==> src/rtl/decode_control.sv <==
// decode_control: fetch/execute sequencer sitting directly behind the fetch
// register. It walks IDLE -> FETCH -> EXEC (-> JADDR) and decodes every
// datapath enable combinationally from the current state, the latched opcode
// and the jump condition captured in EXEC.

package decode_control_pkg;

  // Sequencer states.
  typedef enum logic [2:0] {
    ST_IDLE  = 3'd0,
    ST_FETCH = 3'd1,
    ST_EXEC  = 3'd2,
    ST_JADDR = 3'd3,
    ST_HALT  = 3'd4
  } state_e;

  // Opcode map (upper nibble of the fetched program byte).
  typedef enum logic [3:0] {
    OP_NOP   = 4'h0,
    OP_LIT   = 4'h1,
    OP_IN    = 4'h2,
    OP_OUT   = 4'h3,
    OP_ADDI  = 4'h4,
    OP_SUBI  = 4'h5,
    OP_NANDI = 4'h6,
    OP_CMPI  = 4'h7,
    OP_JMP   = 4'h8,
    OP_JC    = 4'h9,
    OP_JNC   = 4'hA,
    OP_JZ    = 4'hB,
    OP_JNZ   = 4'hC,
    OP_RSV_D = 4'hD,
    OP_RSV_E = 4'hE,
    OP_HALT  = 4'hF
  } opcode_e;

  // ALU function select.
  localparam logic [2:0] ALU_PASS = 3'b000;
  localparam logic [2:0] ALU_ADD  = 3'b001;
  localparam logic [2:0] ALU_SUB  = 3'b010;
  localparam logic [2:0] ALU_NAND = 3'b011;

  // Bundle of single-cycle datapath controls (address is handled separately
  // because its width is a parameter).
  typedef struct packed {
    logic       fetch_en;
    logic       pc_inc;
    logic       pc_load;
    logic       acc_en;
    logic       flags_en;
    logic       out_en;
    logic [2:0] alu_sel;
    logic       oprnd_oe;
    logic       in_oe;
    logic       alu_oe;
    logic       phase;
    logic       halted;
  } ctrl_t;

endpackage

module decode_control
  import decode_control_pkg::*;
#(
  parameter int         ADDR_W   = 12,
  parameter logic [3:0] OPC_HALT = 4'hF
) (
  input  logic              clk,
  input  logic              reset,
  input  logic              go,
  input  logic [3:0]        instr,
  input  logic [3:0]        oprnd,
  input  logic [7:0]        program_byte,
  input  logic              c_flag,
  input  logic              z_flag,
  output logic              fetch_en,
  output logic              pc_inc,
  output logic              pc_load,
  output logic [ADDR_W-1:0] address,
  output logic              acc_en,
  output logic              flags_en,
  output logic              out_en,
  output logic [2:0]        alu_sel,
  output logic              oprnd_oe,
  output logic              in_oe,
  output logic              alu_oe,
  output logic              phase,
  output logic              halted
);

  state_e            state_q, state_d;
  logic [3:0]        hi_q, hi_d;      // high nibble of the jump target
  logic              take_q, take_d;  // jump decision frozen at EXEC
  ctrl_t             ctrl;
  logic [ADDR_W-1:0] address_c;

  // True for the five conditional/unconditional jump opcodes.
  function automatic logic is_jump(input logic [3:0] op);
    return opcode_e'(op) inside {OP_JMP, OP_JC, OP_JNC, OP_JZ, OP_JNZ};
  endfunction

  // Jump condition evaluated against the flags visible during EXEC.
  function automatic logic jump_cond(input logic [3:0] op,
                                     input logic       c,
                                     input logic       z);
    logic taken;
    taken = 1'b0;
    case (opcode_e'(op))
      OP_JMP:  taken = 1'b1;
      OP_JC:   taken = c;
      OP_JNC:  taken = ~c;
      OP_JZ:   taken = z;
      OP_JNZ:  taken = ~z;
      default: taken = 1'b0;
    endcase
    return taken;
  endfunction

  // Next-state and jump-latch logic.
  always_comb begin
    // NOTE: every signal gets a default before the case so no path can leave
    // it unassigned and infer a latch.
    state_d = state_q;
    hi_d    = hi_q;
    take_d  = take_q;
    case (state_q)
      ST_IDLE: begin
        if (go) state_d = ST_FETCH;
      end
      ST_FETCH: begin
        state_d = ST_EXEC;
      end
      ST_EXEC: begin
        if (instr == OPC_HALT) begin
          state_d = ST_HALT;
        end else if (is_jump(instr)) begin
          hi_d    = oprnd;
          take_d  = jump_cond(instr, c_flag, z_flag);
          state_d = ST_JADDR;
        end else begin
          state_d = ST_FETCH;
        end
      end
      ST_JADDR: begin
        state_d = ST_FETCH;
      end
      ST_HALT: begin
        state_d = ST_HALT;  // only reset leaves HALT; go is ignored
      end
      default: begin
        state_d = ST_IDLE;
      end
    endcase
  end

  // State and jump-latch registers, cleared asynchronously.
  always_ff @(posedge clk or negedge reset) begin
    // NOTE: non-blocking assignments so every flop samples pre-edge values.
    if (!reset) begin
      state_q <= ST_IDLE;
      hi_q    <= 4'h0;
      take_q  <= 1'b0;
    end else begin
      state_q <= state_d;
      hi_q    <= hi_d;
      take_q  <= take_d;
    end
  end

  // Output decode: purely from state, opcode and the latched jump decision,
  // so asserting reset drops every enable in the same instant.
  always_comb begin
    ctrl      = '0;
    address_c = '0;
    case (state_q)
      ST_FETCH: begin
        ctrl.fetch_en = 1'b1;
        ctrl.pc_inc   = 1'b1;
      end
      ST_EXEC: begin
        ctrl.phase = 1'b1;
        if (instr != OPC_HALT) begin
          case (opcode_e'(instr))
            OP_LIT: begin
              ctrl.oprnd_oe = 1'b1;
              ctrl.alu_sel  = ALU_PASS;
              ctrl.alu_oe   = 1'b1;
              ctrl.acc_en   = 1'b1;
            end
            OP_IN: begin
              ctrl.in_oe   = 1'b1;
              ctrl.alu_sel = ALU_PASS;
              ctrl.alu_oe  = 1'b1;
              ctrl.acc_en  = 1'b1;
            end
            OP_OUT: begin
              // Accumulator reaches the bus through the ALU pass path.
              ctrl.alu_sel = ALU_PASS;
              ctrl.alu_oe  = 1'b1;
              ctrl.out_en  = 1'b1;
            end
            OP_ADDI: begin
              ctrl.oprnd_oe = 1'b1;
              ctrl.alu_sel  = ALU_ADD;
              ctrl.alu_oe   = 1'b1;
              ctrl.acc_en   = 1'b1;
              ctrl.flags_en = 1'b1;
            end
            OP_SUBI: begin
              ctrl.oprnd_oe = 1'b1;
              ctrl.alu_sel  = ALU_SUB;
              ctrl.alu_oe   = 1'b1;
              ctrl.acc_en   = 1'b1;
              ctrl.flags_en = 1'b1;
            end
            OP_NANDI: begin
              ctrl.oprnd_oe = 1'b1;
              ctrl.alu_sel  = ALU_NAND;
              ctrl.alu_oe   = 1'b1;
              ctrl.acc_en   = 1'b1;
              ctrl.flags_en = 1'b1;
            end
            OP_CMPI: begin
              // Subtract for flags only; accumulator keeps its value.
              ctrl.oprnd_oe = 1'b1;
              ctrl.alu_sel  = ALU_SUB;
              ctrl.flags_en = 1'b1;
            end
            default: begin
              // NOP, jumps (decided here, acted on in JADDR), reserved D/E.
            end
          endcase
        end
      end
      ST_JADDR: begin
        ctrl.phase = 1'b1;
        if (take_q) begin
          ctrl.pc_load = 1'b1;
          address_c    = ADDR_W'({hi_q, program_byte});
        end else begin
          ctrl.pc_inc = 1'b1;  // step over the unused low address byte
        end
      end
      ST_HALT: begin
        ctrl.halted = 1'b1;
      end
      default: begin
        // IDLE: everything low.
      end
    endcase
  end

  assign fetch_en = ctrl.fetch_en;
  assign pc_inc   = ctrl.pc_inc;
  assign pc_load  = ctrl.pc_load;
  assign address  = address_c;
  assign acc_en   = ctrl.acc_en;
  assign flags_en = ctrl.flags_en;
  assign out_en   = ctrl.out_en;
  assign alu_sel  = ctrl.alu_sel;
  assign oprnd_oe = ctrl.oprnd_oe;
  assign in_oe    = ctrl.in_oe;
  assign alu_oe   = ctrl.alu_oe;
  assign phase    = ctrl.phase;
  assign halted   = ctrl.halted;

endmodule

==> config.mk <==
export PLATFORM = asap7
export DESIGN_NAME = decode_control
export DESIGN_NICKNAME = d
export VERILOG_FILES = /design/src/rtl/decode_control.sv
export SDC_FILE = /design/constraint.sdc
export NUM_CORES = 1
export LEC_CHECK = 0
export BUFFER_PORTS_ARGS = -buffer_cell BUFx2_ASAP7_75t_R
export CORE_UTILIZATION = 46
export CORNER = TC
export DETAILED_ROUTE_END_ITERATION = 16
export GPL_TIMING_DRIVEN = 1
export PLACE_DENSITY = 0.82
export SYNTH_ARGS = -nofsm -noshare
export SYNTH_HDL_FRONTEND = slang
export SYNTH_SLANG_ARGS = --single-unit
==> constraint.sdc <==
# times in ps, capacitances in fF
create_clock -name clk -period 430 [get_ports clk]
set_input_delay 64.5 -clock clk [delete_from_list [all_inputs] [get_ports clk]]
set_output_delay 64.5 -clock clk [all_outputs]
set_load 1 [all_outputs]
==> results.cfg, run 1 <==
[final_layout]
drive_gt1_share_pct = 57.0
layout.nets = 151
area_delta_synth_final_pct = 46.4
multi_input_area_sq_um = 4.94
fin_area_sq_um = 13.3
final-seq-area_sq_um = 3.03
fillers = 123
diodes = 0
final_cells = 160

[global_route]
grt_pass1_vias = 793
grt.overflow.total = 0
grt_max_degree = 11
track_usage_pct = 6.18
grt_pass1_wl_um = 333

[detailed_routing]
drtAntennaViolNets = 0
vias = 871
drt_iter0_drc = 7
vias_per_cell = 5.44
first_pass_iters = 2
drc = 0
wl_per_cell_um = 1.28
wl_um = 204

[sta]
setup_violations = 0
final_max_slew_viol_count = 0
finClkSkew_ps = 2.57
fin_setup_tns_ps = 0
slew_headroom_pct = 72.2
min_period_ps = 326
final_hold_viol_count = 0
fin_crit_sh_pct = 75.7
hold_slack_ps = 21.9
max_clock_freq_mhz = 3070
worst_pin_slew_ps = 89.1
rsz0062_at_grt = no

[floorplan]
rows = 16
core_sq_um = 18.9
dieArea_sq_um = 41.5
die_w_um = 6.44
io_pins = 47
dieHeight_um = 6.44
initial_core_util_pct = 48.1

[critical_path]
worstPathCellList = INVx1 -> OR4x1 -> INVx2 -> AND2x2 -> BUFx2
cp_slowest_cell = DFFASRHQNx1
max_stage_delay_ps = 68
cp_max_fo = 9
crit_arrival_ps = 261
crit_type = reg -> out
cp_num_buf_inv = 3
cp_top_family = simple AND/OR/NAND/NOR gates
rr_startpoint = state_q[0]
reg2reg_setup_slack_ps = 179
timing.rr.end = hi_q[3]
cp-start-kind = register
endpoint_kind = primary output
worst_ep_required_time_ps = 366
reg2regPathDepth = 4

[yosys]
avgSynthCellArea_sq_um = 0.116
synth_cell_types = 23
syn-cell-area_sq_um = 9.08
synth.yosys.seq_area_share_pct = 33.4
ys_warn_count = 1
syn_inst = 78
yosys-top-cells-area = DFFASRHQNx1, AND2x2, AND3x1
synth_top_area_cell = DFFASRHQNx1
synth-seq-cells = 8
synth.top_cell.area_share_pct = 33.4

[status]
status = complete, no violations

[clock_network]
cts_hold_buf = 0
cts_setup_buffers = 0
cts_resized = 0
cts_max_level = 1
cts_made_buffers = 3
clock_path_buffers = 2
clk_pin_slew_ps = 16
cts_tree = done
worstSkewPairLatency_ps = 37
clock-sinks = 8
cts-root-buf = BUFx2

[placement]
numPlacedInstances = 157
placed_cell_area_sq_um = 13.1
placement.io_buffers = 45
dp_hpwl_um = 176
gp_congestion = 0.494

[pwr]
ir_drop_uv = 3130
leakage_nw = 11.0
powerDensity_nw_per_um2 = 9280

[flow_run]
cap_violations = 0

[worst_hold_path]
min_path_type = in -> async
Yosys cell counts (all sizes together):
library cell  instances
NAND2                 6
NOR2                  5
AND4                  1
OR4                   1
OR2                   2
OA21                  5
OR3                   1
AO21                  3
OR5                   1
TIEHI                 1
OA211                 4
AND3                  8
AND2                 12
DFFASRHQN             8
AO22                  1
BUF                   5
AO32                  1
TIELO                 1
AO221                 1
INV                  11
registers in the layout, indices dropped and copies added (netlist names):
name	cells
hi_q	4
state_q	3
take_q	1
area by class of cell:
class	count	area share [%]
clock buffer	3	1.64
sequential	8	22.8
inverter	11	3.73
tap	32	7.02
timing repair buffer	45	24.7
tie	9	2.96
multi-input combinational	52	37.2
per-stage QoR:
stage	total power, mW	util (%)	setup WS, ps
after CTS	0.124	70.4	105
after global routing	0.129	70.4	93.0
after floorplan	0.0908	-	174
after global placement	0.109	69.2	148
after detailed placement	0.110	69.2	147
final	0.123	70.4	104
worst reg2reg max path, stage delays in order (launching register included):
cell and delay [ps]:
DFFASRHQNx1 75, INVx1 24, OR5x1 83, NAND2x1 26, OA21x2 24
cells in the final DEF, fill, tap and decap left out:
| cell | Yosys | layout |
|---|---|---|
| AO32x1 | 1 | 1 |
| OR4x1 | 1 | 1 |
| AO22x2 | 1 | 1 |
| AND3x1 | 8 | 8 |
| AND2x2 | 12 | 12 |
| TIELOx1 | 1 | 1 |
| AND4x1 | 1 | 1 |
| NOR2x1 | 5 | 5 |
| OA211x2 | 4 | 4 |
| OR3x1 | 1 | 1 |
| BUFx2 | 2 | 48 |
| NAND2x1 | 6 | 6 |
| OR5x1 | 1 | 1 |
| AO21x1 | 3 | 3 |
| OA21x2 | 5 | 5 |
| DFFASRHQNx1 | 8 | 8 |
| OR2x2 | 2 | 2 |
| INVx2 | 1 | 1 |
| INVx1 | 10 | 10 |
| TIEHIx1 | 1 | 8 |
| AO221x1 | 1 | 1 |
kinds of logic after synthesis:
kind of cell    count (synthesis)  share of synthesized area [%]
buf+inv                        16                           11.2
other cells                     2                          0.963
simple gates                   37                           36.3
compound gates                 15                           18.1
flops                           8                           33.4
how the worst max path moves through the flow:
stage               start  cells after the start         end  slack (ps)
3_3_place_gp   state_q[2]                      5  address[3]         148
4_1_cts        state_q[2]                      5  address[2]         105
3_5_place_dp   state_q[2]                      5  address[2]         147
2_1_floorplan  state_q[1]                      4       in_oe         174
6_report       state_q[2]                      5  address[2]         104
5_1_grt        state_q[2]                      5  address[6]          93
where the power goes:
group          internal, mW  switching, mW  total (mW)
Clock               0.00712        0.00708      0.0142
Combinational        0.0371         0.0267      0.0638
Sequential           0.0351         0.0102      0.0454
metal layers:
metal  wire (um)  part of all wire (%)  track usage (%)
M2            69                    34             13.0
M6             0                     0                0
M5            17                   8.3             3.62
M3            92                    45             11.3
M7             0                     0                0
M4            24                    12             2.73
Power figures use the tool's default switching activity.
==> run 2, diff against run 1 <==
CORE_UTILIZATION = 39   (was 46)
PLACE_DENSITY = 0.74   (was 0.82)
clock period = 280 ps   (was 430 ps; I/O delays follow)
==> results.cfg, run 2 (synthesis gave the netlist of run 1 again) <==
[worst_hold_path]
min_path_type = in -> async

[pwr]
ir_drop_uv = 4080
p_int_mw = 0.131
powerDensity_nw_per_um2 = 14500
p_sw_share_pct = 35.2
pwr-share-clk_pct = 10.9
p_switching_mw = 0.0712
leakage_nw = 11.9
combPwrFrac_pct = 55.9
pwr-share-seq_pct = 33.2
p_total_mw = 0.202

[detailed_routing]
vias_per_cell = 5.36
vias = 906
drt_iter0_drc = 34
wl_m3_um = 103
drc = 0
wl_um = 224
wl_per_cell_um = 1.33
drtAntennaViolNets = 0
first_pass_iters = 2
m2_length_um = 73
dr_wl_m4_um = 26

[critical_path]
timing.rr.end = hi_q[0]
worstPathCellList = BUFx3 -> AND2x2 -> AND3x2 -> AND4x1 -> BUFx2
worst_ep_required_time_ps = 238
cp_slowest_cell = DFFASRHQNx1
reg2reg_setup_slack_ps = 16
cp-start-kind = register
crit_arrival_ps = 238
cp_num_buf_inv = 2
cp_top_family = simple AND/OR/NAND/NOR gates
max_stage_delay_ps = 62
cp_max_fo = 8
endpoint_kind = primary output
crit_type = reg -> out
reg2regPathDepth = 6
rr_startpoint = state_q[1]

[placement]
placed_cell_area_sq_um = 13.3
dp_hpwl_um = 186
gp_congestion = 0.466
numPlacedInstances = 161
placement.io_buffers = 45

[sta]
min_period_ps = 280
rsz0062_at_grt = yes
finClkSkew_ps = 2.32
worst_pin_slew_ps = 86.9
fin_crit_sh_pct = 100
max_clock_freq_mhz = 3570
setup_violations = 1
slew_headroom_pct = 72.8
final_hold_viol_count = 0
hold_slack_ps = 14.5
final_max_slew_viol_count = 0
setup_slack_ps = -0.451

[global_route]
track_usage_pct = 5.86
grt_pass1_wl_um = 339
grt_pass1_vias = 874
grt_max_degree = 11
grt.overflow.total = 0

[status]
violations = negative setup slack
status = finished, violations left

[final_layout]
area_delta_synth_final_pct = 53.5
final_cell_mix = BUFx2, AND2x2, INVx1
fin_area_sq_um = 13.9
layout.nets = 158
reg_top3 = hi_q: 4 flops, state_q: 3 flops, take_q: 1 flops
final_common_cell = BUFx2
largest_reg_flops = 4
final_cells = 169
top_register = hi_q
fillers = 133
drive_gt1_share_pct = 60.0
diodes = 0

[clock_network]
worstSkewPairLatency_ps = 38
clk_pin_slew_ps = 16
cts_made_buffers = 3
cts_max_level = 1
clock_path_buffers = 2
cts-root-buf = BUFx2
cts_tree = done
clock-sinks = 8

[floorplan]
rows = 17
dieHeight_um = 6.83
initial_core_util_pct = 41.6
io_pins = 47
core_sq_um = 21.8
dieArea_sq_um = 46.6
die_w_um = 6.83

[flow_run]
cap_violations = 0
run 2: cell types whose count changed in the layout (fill, tap and decap cells not counted):
cell	before	now
AND3x1	8	7
INVx2	1	2
BUFx2	48	49
BUFx3	0	5
AND3x2	0	1
run 2: worst register-to-register path: cells and delay by family (launching register included):
family / cells / stage delay [ps]
and+or+nand+nor: 2 / 97
AOI/OAI and AO/OA: 1 / 24
DFF: 1 / 62
buffers and inverters: 3 / 63
run 2: final cells by class:
class	count	area (sq um)	area share [%]
flip-flops and latches	8	3.03	21.8
tie cells	9	0.394	2.82
inverters	11	0.496	3.56
repair buffers	51	3.79	27.2
well taps	34	0.991	7.11
repair inverters	1	0.0583	0.418
clock buffers	3	0.219	1.57
multi-input cells	52	4.96	35.6
run 2: how the worst max path moves through the flow:
stage / end / slack, ps / depth (start not counted) / startpoint
2_1_floorplan: in_oe / 47 / 4 / state_q[1]
3_3_place_gp: in_oe / 33 / 5 / state_q[1]
3_5_place_dp: in_oe / 29 / 5 / state_q[1]
4_1_cts: address[6] / 0.9 / 5 / state_q[2]
5_1_grt: in_oe / -7 / 5 / state_q[2]
6_report: in_oe / -0.5 / 5 / state_q[2]
run 2: stage by stage:
step	setup WS, ps	setup TNS, ps	util [%]
finish	-0.451	-0.451	63.9
global route	-6.79	-32.4	63.9
CTS	0.895	0	62.8
detailed placement	29.3	0	61.0
global placement	32.9	0	61.0
floorplan	46.9	0	-
run 2: repair_timing:
item / CTS / global route
gates cloned: 0 / 1
setup buffers: 1 / 2
resized for setup: 1 / 1
endpoints found under the setup margin: 8 / 11
hold buffers: 1 / 0
endpoints found under the hold margin: 2 / 0
run 2: power groups by stage:
stage / clock network, mW / logic [mW] / registers (mW)
3_5_place_dp: 0 / 0.104 / 0.0694
6_report: 0.0220 / 0.113 / 0.0673
2_1_floorplan: 0 / 0.0708 / 0.0687
4_1_cts: 0.0220 / 0.109 / 0.0671
3_3_place_gp: 0 / 0.103 / 0.0690
5_1_grt: 0.0234 / 0.119 / 0.0680
run 2: routing by layer:
metal / global-route usage, % / vias to the layer above / share of wire, %
M1: - / 361 / -
M2: 12.5 / 452 / 33
M3: 10.4 / 65 / 46
M4: 2.10 / 28 / 12
M5: 4.20 / 0 / 9.4
M6: 0 / 0 / 0
M7: 0 / - / 0
==> run 3, diff against run 2 <==
BUFFER_PORTS_ARGS = not set   (was -buffer_cell BUFx2_ASAP7_75t_R)
CORE_UTILIZATION = 54   (was 39)
DONT_BUFFER_PORTS = 1   (was not set)
PLACE_DENSITY = 0.71   (was 0.74)
TNS_END_PERCENT = 1   (was not set)
==> results.cfg, run 3 (synthesis gave the netlist of run 1 again) <==
[status]
status = complete, no violations

[pwr]
pwr-share-clk_pct = 12.5
leakage_nw = 7.37
p_total_mw = 0.171
p_int_mw = 0.110
combPwrFrac_pct = 47.6
p_sw_share_pct = 35.9
p_switching_mw = 0.0616
pwr-share-seq_pct = 39.9
powerDensity_nw_per_um2 = 16600
ir_drop_uv = 3900

[critical_path]
cp_max_fo = 9
endpoint_kind = primary output
crit_arrival_ps = 231
max_stage_delay_ps = 67
worstPathCellList = INVx1 -> OR4x2 -> INVx3 -> AND2x2
cp-start-kind = register
worst_ep_required_time_ps = 238
crit_type = reg -> out
cp_slowest_cell = DFFASRHQNx1

[final_layout]
top_register = hi_q
diodes = 0
largest_reg_flops = 4
area_delta_synth_final_pct = 14.0
final_cells = 116
final_cell_mix = AND2x2, INVx1, DFFASRHQNx1, TIEHIx1, AND3x1
layout.nets = 111
reg_top3 = hi_q: 4 flops, state_q: 3 flops, take_q: 1 flops
final_common_cell = AND2x2
fillers = 89
drive_gt1_share_pct = 39.8

[detailed_routing]
drt_iter0_drc = 22
vias = 696
drtAntennaViolNets = 0
vias_per_cell = 6.00
first_pass_iters = 3
wl_um = 184
wl_per_cell_um = 1.59
drc = 0

[floorplan]
initial_core_util_pct = 59.3
dieHeight_um = 6.10
dieArea_sq_um = 37.2
rows = 14
core_sq_um = 15.3
die_w_um = 6.10
io_pins = 47

[sta]
setup_violations = 0
setup_slack_ps = 6.78
fin_setup_tns_ps = 0
min_period_ps = 273
final_hold_viol_count = 0
fin_crit_sh_pct = 97.6
max_clock_freq_mhz = 3660
final_max_slew_viol_count = 0
slew_headroom_pct = 73.5
finClkSkew_ps = 1.65
worst_pin_slew_ps = 84.8
rsz0062_at_grt = yes

[placement]
dp_hpwl_um = 152
placement.io_buffers = 0
place_ws_ps = 34.8
numPlacedInstances = 108
gp_congestion = 0.496

[global_route]
grt_pass1_vias = 638
track_usage_pct = 5.97
grt_max_degree = 11
grt.overflow.total = 0
grt_pass1_wl_um = 271

[clock_network]
cts_made_buffers = 3
cts_max_level = 1
cts_tree = done
worstSkewPairLatency_ps = 36
clock-sinks = 8
clock_path_buffers = 2
clk_pin_slew_ps = 15
cts-root-buf = BUFx2

[flow_run]
cap_violations = 0

[worst_hold_path]
min_path_type = in -> reg
-- run 3: power groups by stage --
stage | clock network, mW | registers [mW] | logic, mW
2_1_floorplan | 0 | 0.0687 | 0.0708
3_3_place_gp | 0 | 0.0704 | 0.0713
3_5_place_dp | 0 | 0.0705 | 0.0718
4_1_cts | 0.0214 | 0.0687 | 0.0772
5_1_grt | 0.0227 | 0.0693 | 0.0856
6_report | 0.0214 | 0.0684 | 0.0817
-- run 3: cell type report --
| class | count | area, sq um | share of cell area (%) |
|---|---|---|---|
| inverters | 11 | 0.510 | 4.93 |
| clock buffers | 3 | 0.219 | 2.11 |
| tie cells | 9 | 0.394 | 3.80 |
| flip-flops and latches | 8 | 3.03 | 29.3 |
| multi-input cells | 52 | 4.97 | 48.0 |
| repair buffers | 5 | 0.408 | 3.94 |
| well taps | 28 | 0.816 | 7.89 |
-- run 3: worst max-delay path, delay by kind of cell, from the launching register on --
family	cells	cell delay, ps
flops	1	67
simple gates	2	85
buf+inv	2	41
-- run 3: what timing repair did --
action / 4_1_cts / 5_1_grt
setup endpoints to repair: 14 / 14
hold buffers: 1 / 1
pin swaps: 0 / 1
hold endpoints to repair: 8 / 2
setup buffers: 1 / 2
gates resized for setup: 1 / 2
-- run 3: routing by layer --
layer  global-route usage [%]  wire length (um)  up-vias
M7                          0                 0        -
M6                          0                 0        0
M5                       3.88                18        0
M4                       4.60                33       24
M3                       8.98                67       58
M2                       12.7                64      347
M1                          -                 -      267
-- run 3: worst paths after layout --
kind,start,end,slack [ps],cells past startpoint
worst max-delay path,state_q[2],address[1],7,4
worst min-delay path,oprnd[2],hi_q[2],12,1
worst max register to register,state_q[1],hi_q[2],26,5
worst min register to register,hi_q[0],hi_q[0],73,2
max in group asynchronous,reset,state_q[0],250,2
min in group asynchronous,reset,hi_q[3],17,2
-- run 3: per-stage QoR --
step	area (sq um)	hold WS, ps	utilization, %
2_1_floorplan	9.39	20.8	-
3_3_place_gp	9.68	21.0	63.2
3_5_place_dp	9.68	20.9	63.2
4_1_cts	10.1	0.950	65.8
5_1_grt	10.4	9.59	67.6
6_report	10.4	11.6	67.6
